===== config.mk =====
export PLATFORM = ihp-sg13g2
export DESIGN_NAME = fifo_sync
export DESIGN_NICKNAME = d
export VERILOG_FILES = /design/src/rtl/fifo_sync_pkg.sv /design/src/rtl/fifo_mem.sv /design/src/rtl/fifo_sync.sv
export SDC_FILE = /design/constraint.sdc
export NUM_CORES = 1
export LEC_CHECK = 0
export BUFFER_PORTS_ARGS = -buffer_cell sg13g2_buf_2
export CAP_MARGIN = 20
export CORE_MARGIN = 20
export CORE_UTILIZATION = 41
export CTS_CLUSTER_DIAMETER = 200
export CTS_CLUSTER_SIZE = 8
export DETAILED_ROUTE_END_ITERATION = 7
export PLACE_DENSITY = 0.63
export SLEW_MARGIN = 30
export SYNTH_ARGS = -nofsm -noshare
export SYNTH_HDL_FRONTEND = slang
export SYNTH_SLANG_ARGS = --single-unit
export TNS_END_PERCENT = 10

===== constraint.sdc =====
create_clock -name clk -period 1.4 [get_ports clk]
set_clock_uncertainty 0.2 [all_clocks]
set_input_delay 0.07 -clock clk [delete_from_list [all_inputs] [get_ports clk]]
set_output_delay 0.07 -clock clk [all_outputs]
set_load 0.01 [all_outputs]

===== src/rtl/fifo_sync_pkg.sv =====
// Shared FIFO constants and the push/pop operation encoding.
// Included by fifo_mem and fifo_sync; the optional error port is gated by FIFO_ERROR_EN.
package fifo_sync_pkg;

   localparam int unsigned FIFO_DATA_W    = 10;
   localparam int unsigned FIFO_DEPTH     = 8;
   localparam int unsigned FIFO_ADDR_W    = 3;
   localparam int unsigned FIFO_AF_MARGIN = 2;
   localparam int unsigned FIFO_AE_MARGIN = 1;
   // Number of FIFOs on each side of the round-robin arbiter.
   localparam int unsigned FIFO_NUM_PORTS = 4;

   // Bit 1 = accepted push, bit 0 = accepted pop.
   typedef enum logic [1:0] {
      OpNone = 2'b00,
      OpPop  = 2'b01,
      OpPush = 2'b10,
      OpBoth = 2'b11
   } fifo_op_e;

endpackage


===== src/rtl/fifo_mem.sv =====
// DEPTH x DATA_W register array: one synchronous write port, one asynchronous read port.
// Contents are deliberately not reset.
module fifo_mem
   import fifo_sync_pkg::*;
#(
   parameter int unsigned DATA_W = FIFO_DATA_W,
   parameter int unsigned DEPTH  = FIFO_DEPTH,
   parameter int unsigned ADDR_W = FIFO_ADDR_W
) (
   input  logic              i_clk,
   input  logic              i_wr_en,
   input  logic [ADDR_W-1:0] i_wr_addr,
   input  logic [DATA_W-1:0] i_wr_data,
   input  logic [ADDR_W-1:0] i_rd_addr,
   output logic [DATA_W-1:0] o_rd_data
);

   logic [DATA_W-1:0] r_mem [DEPTH];

   always_ff @(posedge i_clk) begin
      if (i_wr_en) begin
         r_mem[i_wr_addr] <= i_wr_data;
      end
   end

   assign o_rd_data = r_mem[i_rd_addr];

endmodule


===== src/rtl/fifo_sync.sv =====
// Synchronous FIFO with occupancy count and almost_full/almost_empty flags.
// Define FIFO_ERROR_EN to add the sticky overflow/underflow error port.
module fifo_sync
   import fifo_sync_pkg::*;
#(
   parameter int unsigned DATA_W    = FIFO_DATA_W,
   parameter int unsigned DEPTH     = FIFO_DEPTH,
   parameter int unsigned ADDR_W    = FIFO_ADDR_W,
   parameter int unsigned AF_MARGIN = FIFO_AF_MARGIN,
   parameter int unsigned AE_MARGIN = FIFO_AE_MARGIN
) (
   input  logic              clk,
   input  logic              reset,
   input  logic              push,
   input  logic              pop,
   input  logic [DATA_W-1:0] data_in,
   output logic [DATA_W-1:0] data_out,
   output logic              empty,
   output logic              full,
   output logic              almost_full,
   output logic              almost_empty,
   output logic [ADDR_W:0]   count
`ifdef FIFO_ERROR_EN
   ,
   output logic              error
`endif
);

   localparam logic [ADDR_W:0] LP_FULL = (ADDR_W+1)'(DEPTH);
   localparam logic [ADDR_W:0] LP_AF   = (ADDR_W+1)'(DEPTH - AF_MARGIN);
   localparam logic [ADDR_W:0] LP_AE   = (ADDR_W+1)'(AE_MARGIN);

   logic [ADDR_W-1:0] r_wr_ptr;
   logic [ADDR_W-1:0] r_rd_ptr;
   logic [ADDR_W:0]   r_count;
   logic [DATA_W-1:0] r_data_out;

   logic              w_empty;
   logic              w_full;
   logic              w_push_ok;
   logic              w_pop_ok;
   fifo_op_e          w_op;
   logic [ADDR_W:0]   w_count_nxt;
   logic [DATA_W-1:0] w_rd_data;

   assign w_empty = (r_count == '0);
   assign w_full  = (r_count == LP_FULL);

   // A pop frees the head slot, so a push into a full FIFO is accepted alongside it.
   assign w_push_ok = push & (~w_full | pop);
   assign w_pop_ok  = pop & ~w_empty;

   always_comb begin
      w_op        = fifo_op_e'({w_push_ok, w_pop_ok});
      w_count_nxt = r_count;
      unique case (w_op)
         OpPush:  w_count_nxt = r_count + (ADDR_W+1)'(1);
         OpPop:   w_count_nxt = r_count - (ADDR_W+1)'(1);
         default: w_count_nxt = r_count;
      endcase
   end

   // Read is asynchronous, so a full push&pop sees the old head before the write lands.
   fifo_mem #(
      .DATA_W (DATA_W),
      .DEPTH  (DEPTH),
      .ADDR_W (ADDR_W)
   ) u_mem (
      .i_clk     (clk),
      .i_wr_en   (w_push_ok),
      .i_wr_addr (r_wr_ptr),
      .i_wr_data (data_in),
      .i_rd_addr (r_rd_ptr),
      .o_rd_data (w_rd_data)
   );

   always_ff @(posedge clk or posedge reset) begin
      if (reset) begin
         r_wr_ptr   <= '0;
         r_rd_ptr   <= '0;
         r_count    <= '0;
         r_data_out <= '0;
      end else begin
         if (w_push_ok) begin
            r_wr_ptr <= r_wr_ptr + ADDR_W'(1);
         end
         if (w_pop_ok) begin
            r_rd_ptr   <= r_rd_ptr + ADDR_W'(1);
            r_data_out <= w_rd_data;
         end
         r_count <= w_count_nxt;
      end
   end

`ifdef FIFO_ERROR_EN
   logic w_overflow;
   logic w_underflow;
   logic r_error;

   assign w_overflow  = push & w_full & ~pop;
   assign w_underflow = pop & w_empty;

   always_ff @(posedge clk or posedge reset) begin
      if (reset) begin
         r_error <= 1'b0;
      end else if (w_overflow | w_underflow) begin
         r_error <= 1'b1;
      end
   end

   assign error = r_error;
`endif

   assign data_out     = r_data_out;
   assign count        = r_count;
   assign empty        = w_empty;
   assign full         = w_full;
   assign almost_full  = (r_count >= LP_AF);
   assign almost_empty = (r_count <= LP_AE);

endmodule


===== ihp-sg13g2_excerpts/config.mk =====
# Excerpt of ihp-sg13g2/config.mk
# The design's config.mk overrides what is set with ?=.
export DONT_USE_CELLS += \
sg13g2_lgcp_1 \
sg13g2_sighold \
sg13g2_slgcp_1 \
sg13g2_dfrbp_2
export IO_PLACER_V ?= Metal2
export IO_PLACER_H ?= Metal3
export MIN_ROUTING_LAYER    ?= Metal2
export MAX_ROUTING_LAYER    ?= Metal5

===== ihp-sg13g2_excerpts/tech.lef =====
# Excerpt of ihp-sg13g2/lef/sg13g2_tech.lef
LAYER Metal2
  TYPE ROUTING ;
  DIRECTION VERTICAL ;
  PITCH 0.48 ;
  WIDTH 0.20 ;
END Metal2
LAYER Metal3
  TYPE ROUTING ;
  DIRECTION HORIZONTAL ;
  PITCH 0.42 ;
  WIDTH 0.20 ;
END Metal3
LAYER Metal4
  TYPE ROUTING ;
  DIRECTION VERTICAL ;
  PITCH 0.48 ;
  WIDTH 0.20 ;
END Metal4
LAYER Metal5
  TYPE ROUTING ;
  DIRECTION HORIZONTAL ;
  PITCH 0.42 ;
  WIDTH 0.20 ;
END Metal5
# Excerpt of ihp-sg13g2/lef/sg13g2_stdcell.lef
SITE CoreSite
  CLASS CORE ;
  SIZE 0.48 BY 3.78 ;
END CoreSite

===== ihp-sg13g2_excerpts/setRC.tcl =====
# Excerpt of ihp-sg13g2/setRC.tcl
# Resistance in kohm and capacitance in pF, per um of wire. Final timing uses extracted values instead.
set_layer_rc -layer Metal2 -resistance 2.53519E-03 -capacitance 1.69121E-04
set_layer_rc -layer Metal3 -resistance 1.54329E-03 -capacitance 1.82832E-04
set_layer_rc -layer Metal4 -resistance 6.31424E-04 -capacitance 1.66454E-04
set_layer_rc -layer Metal5 -resistance 6.84051E-04 -capacitance 8.57431E-05
set_wire_rc -signal -resistance 2.07259E-03 -capacitance 1.73072E-04
set_wire_rc -clock -resistance 2.48603E-03 -capacitance 1.44812E-04

===== ihp-sg13g2_excerpts/cells.lib =====
/* An excerpt, not the whole library; the values are those that the flow read. Cells: for some kinds
   of gate, the type with the most total area after synthesis (run 1). Some cells of the worst setup
   path after layout (run 1) are included. Some of that path's arcs have their delay table, with
   only the index points near the path's slews and loads. Where several tables fit an arc's edges,
   the slowest sets its delay; tables that set no delay on this path are left out. Everything else
   is left out. */
/* ihp-sg13g2/lib/sg13g2_stdcell_typ_1p20V_25C.lib */
library (sg13g2_stdcell_typ_1p20V_25C) {
  delay_model : table_lookup;
  capacitive_load_unit (1,pf);
  leakage_power_unit : "1pW";
  time_unit : "1ns";
  voltage_unit : "1V";
  nom_temperature : 25;
  nom_voltage : 1.2;
  operating_conditions (sg13g2_stdcell_typ_1p20V_25C) {
    process : 1;
    temperature : 25;
    voltage : 1.2;
  }
  lu_table_template (TIMING_DELAY_7x7ds1) {
    variable_1 : input_net_transition;
    variable_2 : total_output_net_capacitance;
  }
  cell (sg13g2_buf_8) {
    area : 23.5872;
    pin (X) {
      direction : "output";
      function : "A";
      timing () {
        related_pin : "A";
        timing_sense : positive_unate;
        timing_type : combinational;
        cell_fall (TIMING_DELAY_7x7ds1) {
          index_1 ("0.0186, 0.0966");
          index_2 ("0.001, 0.1872");
          values ( \
            "0.0630408, 0.128584", \
            "0.100198, 0.166951" \
          );
        }
      }
    }
    pin (A) {
      direction : "input";
      capacitance : 0.00856578;
      rise_capacitance : 0.00870885;
      fall_capacitance : 0.00842272;
    }
  }
  cell (sg13g2_dfrbpq_1) {
    area : 48.9888;
    cell_leakage_power : 510.516;
    pin (Q) {
      direction : "output";
      function : "IQ";
    }
    pin (CLK) {
      direction : "input";
      capacitance : 0.00276968;
      rise_capacitance : 0.00296935;
      fall_capacitance : 0.00253673;
    }
    pin (D) {
      direction : "input";
      capacitance : 0.00141962;
      rise_capacitance : 0.00140953;
      fall_capacitance : 0.00142972;
    }
    pin (RESET_B) {
      direction : "input";
      capacitance : 0.00508666;
      rise_capacitance : 0.00509659;
      fall_capacitance : 0.00507838;
    }
    ff (IQ,IQN) {
      clear : "RESET_B'";
      clocked_on : "CLK";
      next_state : "D";
    }
  }
  cell (sg13g2_dfrbpq_2) {
    area : 50.8032;
    pin (Q) {
      direction : "output";
      function : "IQ";
      timing () {
        related_pin : "CLK";
        timing_sense : non_unate;
        timing_type : rising_edge;
        cell_fall (TIMING_DELAY_7x7ds1) {
          index_1 ("0.0186, 0.0966");
          index_2 ("0.001, 0.0468, 0.078");
          values ( \
            "0.166796, 0.229169, 0.264228", \
            "0.204373, 0.266674, 0.301771" \
          );
        }
      }
    }
    pin (CLK) {
      direction : "input";
      capacitance : 0.00277906;
      rise_capacitance : 0.00297907;
      fall_capacitance : 0.00254571;
    }
    pin (D) {
      direction : "input";
      capacitance : 0.00142328;
      rise_capacitance : 0.00141333;
      fall_capacitance : 0.00143324;
    }
    pin (RESET_B) {
      direction : "input";
      capacitance : 0.00513072;
      rise_capacitance : 0.00514108;
      fall_capacitance : 0.00512209;
    }
    ff (IQ,IQN) {
      clear : "RESET_B'";
      clocked_on : "CLK";
      next_state : "D";
    }
  }
  cell (sg13g2_mux2_1) {
    area : 18.144;
    cell_leakage_power : 246.339;
    pin (X) {
      direction : "output";
      function : "(!S*A0)+(S*A1)";
      timing () {
        related_pin : "S";
        timing_sense : negative_unate;
        timing_type : combinational;
        when : "(A0 * !A1)";
        cell_fall (TIMING_DELAY_7x7ds1) {
          index_1 ("0.0186, 0.0966, 0.174");
          index_2 ("0.001, 0.0234");
          values ( \
            "0.138607, 0.204684", \
            "0.171992, 0.237997", \
            "0.193266, 0.259153" \
          );
        }
      }
    }
    pin (A0) {
      direction : "input";
      capacitance : 0.00278055;
      rise_capacitance : 0.00282301;
      fall_capacitance : 0.00273808;
    }
    pin (A1) {
      direction : "input";
      capacitance : 0.00288461;
      rise_capacitance : 0.0029269;
      fall_capacitance : 0.00284232;
    }
    pin (S) {
      direction : "input";
      capacitance : 0.00505031;
      rise_capacitance : 0.00509659;
      fall_capacitance : 0.00500403;
    }
  }
  cell (sg13g2_nand2b_2) {
    area : 14.5152;
    pin (Y) {
      direction : "output";
      function : "!(!A_N*B)";
      timing () {
        related_pin : "A_N";
        timing_sense : positive_unate;
        timing_type : combinational;
        cell_fall (TIMING_DELAY_7x7ds1) {
          index_1 ("0.0186, 0.0966, 0.174");
          index_2 ("0.001, 0.0468");
          values ( \
            "0.0842136, 0.188233", \
            "0.122387, 0.226631", \
            "0.148539, 0.254066" \
          );
        }
      }
    }
    pin (A_N) {
      direction : "input";
      capacitance : 0.00219968;
      rise_capacitance : 0.00223209;
      fall_capacitance : 0.00216728;
    }
    pin (B) {
      direction : "input";
      capacitance : 0.00561566;
      rise_capacitance : 0.00570838;
      fall_capacitance : 0.00552294;
    }
  }
  cell (sg13g2_o21ai_1) {
    area : 9.072;
    cell_leakage_power : 126.64;
    pin (Y) {
      direction : "output";
      function : "!((A1+A2)*B1)";
    }
    pin (A1) {
      direction : "input";
      capacitance : 0.00337155;
      rise_capacitance : 0.00346418;
      fall_capacitance : 0.00327892;
    }
    pin (A2) {
      direction : "input";
      capacitance : 0.0033406;
      rise_capacitance : 0.00352754;
      fall_capacitance : 0.00315366;
    }
    pin (B1) {
      direction : "input";
      capacitance : 0.00320963;
      rise_capacitance : 0.00329962;
      fall_capacitance : 0.00311964;
    }
  }
  cell (sg13g2_or4_2) {
    area : 16.3296;
    pin (X) {
      direction : "output";
      function : "(A+B+C+D)";
      timing () {
        related_pin : "B";
        timing_sense : positive_unate;
        timing_type : combinational;
        cell_fall (TIMING_DELAY_7x7ds1) {
          index_1 ("0.0186, 0.0966");
          index_2 ("0.001, 0.0468");
          values ( \
            "0.226724, 0.332151", \
            "0.253257, 0.358617" \
          );
        }
      }
    }
    pin (A) {
      direction : "input";
      capacitance : 0.00256792;
      rise_capacitance : 0.0025786;
      fall_capacitance : 0.00255723;
    }
    pin (B) {
      direction : "input";
      capacitance : 0.00249513;
      rise_capacitance : 0.00252724;
      fall_capacitance : 0.00246302;
    }
    pin (C) {
      direction : "input";
      capacitance : 0.0024635;
      rise_capacitance : 0.00251222;
      fall_capacitance : 0.00241478;
    }
    pin (D) {
      direction : "input";
      capacitance : 0.00237806;
      rise_capacitance : 0.00248319;
      fall_capacitance : 0.00227294;
    }
  }
}

# Use of the excerpt's cells after synthesis (run 1)

Cells by type:

| library cell     | count | total area (um^2) |
|---|---|---|
| dfrbpq_1         | 100   | 4,898.9 |
| mux2_1           | 83    | 1,506.0 |
| o21ai_1          | 54    | 489.9 |
| buf_8            | 13    | 306.6 |
| nand2b_2         | 2     | 29.0 |
| or4_2            | 1     | 16.3 |
| other types (26) | 141   | 1,689.2 |
| total            | 394   | 8,935.9 |

# Slew, load and delay along the final worst setup path (run 1)

Extracted parasitics: loads include the wires, and delays are computed at the effective capacitance, not at the whole load.

Kind: register -> register
Launch clock arrival: 0.2951 ns

Arcs:

| library cell | pins     | edge in and out | input wire delay (ns) | input transition (ns) | fanout | load capacitance (pF) | arc delay (ns) | output arrival (ns) |
|---|---|---|---|---|---|---|---|---|
| dfrbpq_2     | CLK -> Q | rise -> fall    | 0.0000                | 0.0286                | 3      | 0.0108                | 0.1850         | 0.4801 |
| nand2b_2     | A_N -> Y | fall -> fall    | 0.0001                | 0.0302                | 2      | 0.0080                | 0.1057         | 0.5858 |
| or4_2        | B -> X   | fall -> fall    | 0.0000                | 0.0444                | 4      | 0.0215                | 0.2825         | 0.8684 |
| buf_8        | A -> X   | fall -> fall    | 0.0004                | 0.0812                | 8      | 0.0310                | 0.1035         | 0.9722 |
| nand4_1      | C -> Y   | fall -> rise    | 0.0003                | 0.0284                | 2      | 0.0095                | 0.0624         | 1.0349 |
| buf_4        | A -> X   | rise -> rise    | 0.0001                | 0.0691                | 6      | 0.0592                | 0.1452         | 1.1802 |
| mux2_1       | S -> X   | rise -> fall    | 0.0013                | 0.0744                | 1      | 0.0065                | 0.1787         | 1.3601 |

Data arrival time: 1.3602 ns
Data required time: 1.3758 ns
Slack: 0.0156 ns

==> flow_summary.json, run 1 <==
{
  "reg2reg_slack_ps": 20,
  "crit_path_start_kind": "register",
  "nets": 563,
  "core_area_um2": 21200,
  "crit_path_max_fanout": 8,
  "use_metal2": 0.146,
  "grt_use_metal4": 0,
  "violations": "hold timing, fanout limit",
  "grtUsageTotal": 0.0587,
  "gr-total-overflow": 0,
  "root_buffer": "buf_8",
  "n_antenna_cell": 0,
  "drt_iter0_drc": 128,
  "setup_viol": 0,
  "synth.distinct_cells": 32,
  "hold_viol_final": 4,
  "arrival_ps": 1360,
  "worstReg2RegEnd": "u_mem.r_mem[5][2]",
  "power.leakage_uw": 0.723,
  "rsz0062_at_grt": "true",
  "status": "finished, violations left",
  "drive_gt1_frac": 0.145,
  "grt_first_pass_wirelength_um": 23300,
  "die-area_um2": 35200,
  "syn-cell-area_um2": 8940,
  "crit_buf_inv": 2,
  "grt_pass1_vias": 3448,
  "path_cells": "nand2b_2 -> or4_2 -> buf_8 -> nand4_1 -> buf_4 -> mux2_1",
  "whs_ps": -3.91,
  "busiest_layer": "Metal2",
  "wl_um": 14800,
  "drv_fanout": 1,
  "period_share": 0.989,
  "powerDensity_nw_per_um2": 1140,
  "n_fill_cell": 1176,
  "ys_ff_latch": 100,
  "io_buffers": 31,
  "cts_tree": "done",
  "rows": 38,
  "critical_path.top_delay_family": "simple AND/OR/NAND/NOR gates",
  "cpMaxStageDelayCell": "or4_2",
  "start_util": 0.422,
  "grt_max_degree": 17,
  "antenna_left": 0,
  "area_delta_synth_final_pct": 21.1,
  "wl_per_cell_um": 26.6,
  "clock.fmax_mhz": 722,
  "drc": 0,
  "r2r_cells": 6,
  "end_kind": "register",
  "vdd_drop_max_mv": 35.2,
  "cts_buffers": 17,
  "utilization": 0.511,
  "metal3_usage": 0.0950,
  "max_stage_delay_ps": 280,
  "cts_max_level": 4,
  "die_width_um": 188,
  "ys_seq_area_frac": 0.548,
  "r2r-start": "count[2]",
  "hpwlAfterDp_um": 10700,
  "via_per_inst": 5.69,
  "avgSynthCellArea_um2": 22.7,
  "antenna_found_initial": 0,
  "dr.pass1.iters": 4,
  "maxSlewViolCount": 0,
  "vias": 3181,
  "hold_class": "in -> async",
  "ios": 32,
  "fin_crit_ps": 1380,
  "tightest_slew_ps": 276,
  "maxSlewHeadroom": 0.890,
  "cts.sinks": 100,
  "clk_path_buf_depth": 2,
  "die_h_um": 188,
  "path_clk_slew_ps": 30,
  "critPathKind": "reg -> reg",
  "insertion_delay_ps": 300,
  "syn_inst": 394,
  "gp_congestion": 0.489,
  "taps": 0,
  "ys_warn_count": 1,
  "cap_violations": 0,
  "crit_required_ps": 1380
}
-- state kept, by name, summed over array words and instances (netlist names) --
| name | count |
|---|---|
| r_wr_ptr | 3 |
| data_out | 10 |
| count | 4 |
| u_mem.r_mem | 80 |
| r_rd_ptr | 3 |
-- power breakdown --
group / internal, uW / switching, uW
clock: 1740 / 859
sequential: 5830 / 517
combinational: 2020 / 1400
total: 9580 / 2780
-- cell usage in the layout (no fill, tap or decap), drive strengths merged --
cell type    synthesis  routed
tiehi                1      80
mux2                83      83
nand2b              45      45
a221oi               1       1
o21ai               54      54
dfrbpq             100     100
or3                  2       2
nand3                4       4
inv                  4      16
and4                 2       2
nand4                6       6
nor2b                4       4
dlygate4sd3          0      12
or2                  1       1
xnor2                6       6
nand3b               1       1
and2                 2       2
nor3                 3       3
nor2                 4       4
nand2               15      15
mux4                10      10
or4                  1       1
a21oi                1       1
xor2                 1       1
a22oi                1       1
buf                 41     103
nor4                 1       1
-- cells in the mapped netlist, drive strengths merged --
cell	count	area share
dfrbpq	100	0.55
mux2	83	0.17
o21ai	54	0.055
nand2b	45	0.047
buf	41	0.072
nand2	15	0.012
mux4	10	0.043
nand4	6	0.0073
xnor2	6	0.0097
inv	4	0.0024
nand3	4	0.0041
nor2	4	0.0032
nor2b	4	0.0041
nor3	3	0.0030
and2	2	0.0020
and4	2	0.0037
or3	2	0.0030
a21oi	1	0.0010
a221oi	1	0.0016
a22oi	1	0.0012
nand3b	1	0.0014
nor4	1	0.0012
or2	1	0.0010
or4	1	0.0018
tiehi	1	0.00081
xor2	1	0.0016
-- worst max path at each step --
stage / start / endpoint / slack, ps / cells past startpoint
floorplan: count[2] / u_mem.r_mem[4][0] / 60 / 7
global placement: count[2] / u_mem.r_mem[5][8] / 20 / 6
detailed placement: count[2] / u_mem.r_mem[5][2] / -4 / 6
CTS: count[2] / u_mem.r_mem[2][8] / 20 / 6
global route: count[2] / u_mem.r_mem[3][9] / -50 / 6
finish: count[2] / u_mem.r_mem[5][2] / 20 / 6
-- worst register-to-register path, stage delays in order, from the launching register on --
cell and delay [ps]:
dfrbpq_2 190, nand2b_2 110, or4_2 280, buf_8 100, nand4_1 60, buf_4 150
mux2_1 180
-- metal layers --
metal	wire [um]	share of wire
Metal2	7990	0.54
Metal3	6530	0.44
Metal4	326	0.022
Metal5	0	0
-- through the flow --
step                      area, um^2  power, uW  setup TNS (ps)  setup WS [ps]  std cells
after global routing           10800      13000            -593          -45.7        559
after CTS                      10800      12500               0           16.8        555
after floorplan                 9510       8890               0           57.1        473
after global placement          9750       9670               0           18.4        514
final                          10800      12400               0           15.6        559
after detailed placement        9750       9790           -3.75          -3.75        514
-- kinds of logic after synthesis --
kind of cell    share of synthesized area
other cells                      0.000812
mux                                 0.211
flops                               0.548
compound gates                     0.0587
simple gates                       0.0950
buf+inv                            0.0747
xor+xnor                           0.0114
-- cell type report --
type	count	area, um^2	share of cell area
clock buffers	17	749	0.0692
inverters	4	21.8	0.00201
clock inverters	12	65.3	0.00604
repair buffers	98	1140	0.106
multi-input cells	248	3360	0.311
flip-flops and latches	100	4900	0.453
tie cells	80	581	0.0536
-- what timing repair did --
item | CTS | global route
endpoints found under the hold margin | 91 | 0
gates resized for setup | 3 | 4
setup endpoints to repair | 16 | 28
pin swaps | 1 | 1
hold buffers | 12 | 0
setup buffers | 0 | 5
Power figures use the tool's default switching activity.
==> run 2, diff against run 1 <==
- CTS_BUF_LIST: default -> sg13g2_buf_8
==> run 2 against run 1 <==
  * Hold slack better by 12 ps
  * Utilization is 1.5 points lower
  * Critical endpoint is now u_mem.r_mem[1][5]
  * Via count is 0.41% higher
  * Routed wire length is 0.63% higher
  * The flow finishes with violations (fanout limit)
  * Fmax is 0.58% higher
  * Clock-buffer cell count stayed put
==> flow_summary.json, run 2 (synthesis gave the netlist of run 1 again) <==
{
  "status": "finished, violations left",
  "violations": "fanout limit",
  "cts.sinks": 100,
  "rsz0062_at_grt": "true",
  "rows": 38,
  "via_per_inst": 5.70,
  "setup_viol": 0,
  "cpMaxStageDelayCell": "or4_2",
  "core_area_um2": 21200,
  "root_buffer": "buf_8",
  "start_util": 0.422,
  "largest_reg_flops": 80,
  "power_switching_uw": 2670,
  "maxSlewViolCount": 0,
  "arrival_ps": 1290,
  "taps": 0,
  "clock.fmax_mhz": 727,
  "powerDensity_nw_per_um2": 1090,
  "wl_um": 14900,
  "vias": 3194,
  "seqPwrFrac": 0.555,
  "maxSlewHeadroom": 0.892,
  "timing.final.ws_setup_ps": 23.6,
  "crit_path_start_kind": "register",
  "crit_top_cell": "buf_8",
  "drive_gt1_frac": 0.146,
  "max_stage_delay_ps": 270,
  "grt_max_degree": 17,
  "internal_power_uw": 8760,
  "gp_congestion": 0.489,
  "grt_first_pass_wirelength_um": 23300,
  "die-area_um2": 35200,
  "clk_path_buf_depth": 2,
  "switching_share": 0.233,
  "die_width_um": 188,
  "n_fill_cell": 1197,
  "cts_max_level": 4,
  "layout_commonest_cell": "dfrbpq_1",
  "end_kind": "register",
  "antenna_left": 0,
  "utilization": 0.496,
  "dpl_cell_area_um2": 9750,
  "regMostFlops": "u_mem.r_mem",
  "fin_crit_ps": 1380,
  "cap_violations": 0,
  "ios": 32,
  "power.leakage_uw": 0.733,
  "highest_layer": "Metal4",
  "io_buffers": 31,
  "clock_power_share": 0.143,
  "period_share": 0.983,
  "insertion_delay_ps": 230,
  "n_antenna_cell": 0,
  "dr_wl_metal4_um": 189,
  "route.metal3.wl_um": 6520,
  "whs_ps": 8.14,
  "crit_required_ps": 1310,
  "drv_fanout": 1,
  "area_delta_synth_final_pct": 17.5,
  "tightest_slew_ps": 272,
  "pwr-share-comb": 0.302,
  "critical_path.top_delay_family": "simple AND/OR/NAND/NOR gates",
  "design_area_um2": 10500,
  "die_h_um": 188,
  "hold_viol_final": 0,
  "gr-total-overflow": 0,
  "path_cells": "nand2b_2 -> or4_2 -> buf_8 -> nand4_1 -> buf_4 -> buf_8 -> mux2_1",
  "grt_pass1_vias": 3448,
  "crit_path_max_fanout": 8,
  "hold_class": "in -> reg",
  "grtUsageTotal": 0.0586,
  "hpwlAfterDp_um": 10700,
  "final_cell_mix": "99 x dfrbpq_1, 83 x mux2_1, 80 x tiehi",
  "cts_buffers": 17,
  "vdd_drop_max_mv": 20.1,
  "crit_buf_inv": 3,
  "nets": 564,
  "cts_tree": "done",
  "wl_per_cell_um": 26.7,
  "metal2Wirelength_um": 8230,
  "drt_iter0_drc": 182,
  "path_clk_slew_ps": 30,
  "dr.pass1.iters": 4,
  "post-place-ws_ps": -3.75,
  "antenna_found_initial": 0,
  "critPathKind": "reg -> reg",
  "drc": 0
}
run 2: cell types whose count changed in the layout (fill, tap and decap cells not counted), sizes merged:
| cell | previous run | this run |
|---|---|---|
| buf | 103 | 104 |
run 2: layout make-up:
class,count,area (um^2),share of cell area
clock buffers,17,401,0.0382
repair buffers,99,1170,0.111
flip-flops and latches,100,4900,0.467
tie cells,80,581,0.0553
multi-input cells,248,3360,0.320
clock inverters,12,65.3,0.00622
inverters,4,21.8,0.00207
run 2: per-layer routing:
metal | track usage | vias up
Metal5 | 0 | -
Metal4 | 0.000252 | 0
Metal3 | 0.0926 | 34
Metal2 | 0.148 | 1459
Metal1 | - | 1701
run 2: stage by stage:
step | instances | power (uW) | TNS (ps)
6_report | 560 | 11400 | 0
5_1_grt | 560 | 12000 | -186
4_1_cts | 555 | 11500 | 0
3_5_place_dp | 514 | 9790 | -3.75
3_3_place_gp | 514 | 9670 | 0
2_1_floorplan | 473 | 8890 | 0
run 2: tightest hold or removal path: cells and delay by family:
kind          cells  cell delay [ps]
simple gates      2              190
buf+inv           1               80
xor+xnor          1               60
run 2: worst paths after layout:
kind / end / depth (start not counted) / slack, ps / startpoint
setup / recovery: u_mem.r_mem[1][5] / 7 / 20 / count[2]
hold / removal: r_wr_ptr[0] / 4 / 8 / pop
setup reg to reg: u_mem.r_mem[1][5] / 7 / 20 / count[2]
hold reg to reg: data_out[1] / 2 / 80 / data_out[1]
max in group asynchronous: data_out[4] / 4 / 680 / reset
min in group asynchronous: data_out[3] / 2 / 70 / reset
run 2: power groups by stage:
stage | clock, uW | sequential [uW] | combinational (uW)
6_report | 1630 | 6340 | 3450
5_1_grt | 1760 | 6460 | 3760
4_1_cts | 1670 | 6360 | 3450
3_5_place_dp | 0 | 6400 | 3390
3_3_place_gp | 0 | 6350 | 3320
2_1_floorplan | 0 | 6220 | 2680
run 2: repair_timing:
action / in CTS / in global routing
setup buffers: 0 / 7
cloned: 0 / 0
pin swaps: 1 / 1
endpoints found under the hold margin: 87 / 0
hold buffers: 12 / 0
resized for setup: 2 / 5
endpoints found under the setup margin: 13 / 41
==> run 3, diff against run 2 <==
- CORE_ASPECT_RATIO: default -> 0.75
- CTS_CLUSTER_SIZE: 8 -> 5
==> run 3 against run 2 <==
  * The run still ends with fanout limit unresolved
  * Global-route usage down 0.14 points
  * Cell area fell by 0.76%
  * Clock-buffer cell count stayed put
  * Sequential share of layout area increased by 0.36 points
  * Via count decreased by 1.4%
  * Clock power about the same
  * Die area up 0.35%
  * Worst setup slack worse by 18 ps
  * Largest cell class unchanged
  * Largest power group unchanged
  * Highest routed layer unchanged
==> flow_summary.json, run 3 (synthesis gave the netlist of run 1 again) <==
{
  "status": "finished, violations left",
  "violations": "fanout limit",
  "period_share": 0.996,
  "design_area_um2": 10400,
  "hold_viol_final": 0,
  "cts_buffers": 17,
  "critPathKind": "reg -> reg",
  "holdPathStages": 4,
  "arrival_ps": 1310,
  "die-area_um2": 35300,
  "start_util": 0.422,
  "instances_no_fill": 560,
  "setup_tns_ps": 0,
  "crit_path_max_fanout": 8,
  "gr-total-overflow": 0,
  "die_h_um": 168,
  "crit_path_start_kind": "register",
  "tightest_slew_ps": 298,
  "path_clk_slew_ps": 30,
  "ios": 32,
  "grt_first_pass_wirelength_um": 23000,
  "maxSlewHeadroom": 0.881,
  "die_width_um": 210,
  "antenna_left": 0,
  "insertion_delay_ps": 230,
  "drive_gt1_frac": 0.150,
  "wl_per_cell_um": 25.6,
  "fin_crit_ps": 1390,
  "dr.pass1.iters": 4,
  "vias": 3150,
  "final_cell_mix": "99 x dfrbpq_1, 83 x mux2_1, 80 x tiehi",
  "powerDensity_nw_per_um2": 1090,
  "dpl_cell_area_um2": 9700,
  "drv_fanout": 1,
  "layout_commonest_cell": "dfrbpq_1",
  "root_buffer": "buf_8",
  "taps": 0,
  "antenna_found_initial": 0,
  "grt_max_degree": 17,
  "clk_path_buf_depth": 2,
  "crit_required_ps": 1310,
  "hold_class": "in -> reg",
  "setup_viol": 0,
  "drt_iter0_drc": 122,
  "wl_um": 14400,
  "area_delta_synth_final_pct": 16.6,
  "regMostFlops": "u_mem.r_mem",
  "rsz0062_at_grt": "true",
  "dp.cells": 516,
  "grtUsageTotal": 0.0572,
  "cts.sinks": 100,
  "drc": 0,
  "rows": 33,
  "utilization": 0.492,
  "hpwlAfterDp_um": 10700,
  "power.leakage_uw": 0.743,
  "largest_reg_flops": 80,
  "gp_congestion": 0.468,
  "cap_violations": 0,
  "grt_pass1_vias": 3475,
  "clock.fmax_mhz": 717,
  "core_area_um2": 21200,
  "cts_tree": "done",
  "nets": 564,
  "via_per_inst": 5.63,
  "maxSlewViolCount": 0,
  "io_buffers": 31,
  "end_kind": "register",
  "cts_max_level": 4,
  "n_antenna_cell": 0,
  "vdd_drop_max_mv": 10.4,
  "r2r_cells": 6
}
## run 3: cell types whose count changed in the layout (fill, tap and decap cells not counted)
cell	previous run	this run
buf_8	29	23
buf_2	40	45
buf_1	29	25
buf_4	5	9
dlygate4sd3_1	12	14
buf_16	1	0
## run 3: cell type report
| type | count | area, um^2 |
|---|---|---|
| Fill cell | 1172 | 10800 |
| Sequential cell | 100 | 4900 |
| Multi-Input combinational cell | 248 | 3360 |
| Timing Repair Buffer | 99 | 1090 |
| Tie cell | 80 | 581 |
| Clock buffer | 17 | 401 |
| Clock inverter | 12 | 65.3 |
| Inverter | 4 | 21.8 |
## run 3: stage by stage
stage | hold WS (ps) | worst slack [ps] | power [uW]
final | 27.0 | 5.18 | 11400
after global routing | 36.4 | -41.7 | 12000
after CTS | 14.2 | 17.6 | 11500
after detailed placement | 75.0 | 39.4 | 9770
after global placement | 71.4 | 84.9 | 9680
after floorplan | 44.3 | 57.1 | 8890
## run 3: final timing paths
path	startpoint	end	slack, ps
max	count[2]	u_mem.r_mem[3][4]	5
min	push	r_wr_ptr[0]	30
max reg2reg	count[2]	u_mem.r_mem[3][4]	5
min reg2reg	data_out[7]	data_out[7]	80
max in group asynchronous	reset	data_out[8]	390
min in group asynchronous	reset	r_wr_ptr[0]	360
## run 3: what timing repair did
item,CTS,global route
setup buffers,0,1
hold buffers,14,0
endpoints found under the hold margin,90,0
resized for setup,0,4
setup endpoints to repair,0,20
## run 3: critical path, stage by stage (launching register included)
cell,delay (ps)
dfrbpq_2,190
nand2b_2,100
or4_2,300
buf_1,100
nand4_1,70
buf_4,140
mux2_1,170
## run 3: metal layers
layer | track usage | wire (um) | vias to the layer above
Metal1 | - | - | 1696
Metal2 | 0.134 | 7330 | 1402
Metal5 | 0 | 0 | -
Metal3 | 0.0985 | 6720 | 52
Metal4 | 0.000126 | 308 | 0
## run 3: report_power, final
group,switching [uW],internal (uW)
combinational,1420,2030
sequential,469,5820
clock,730,911
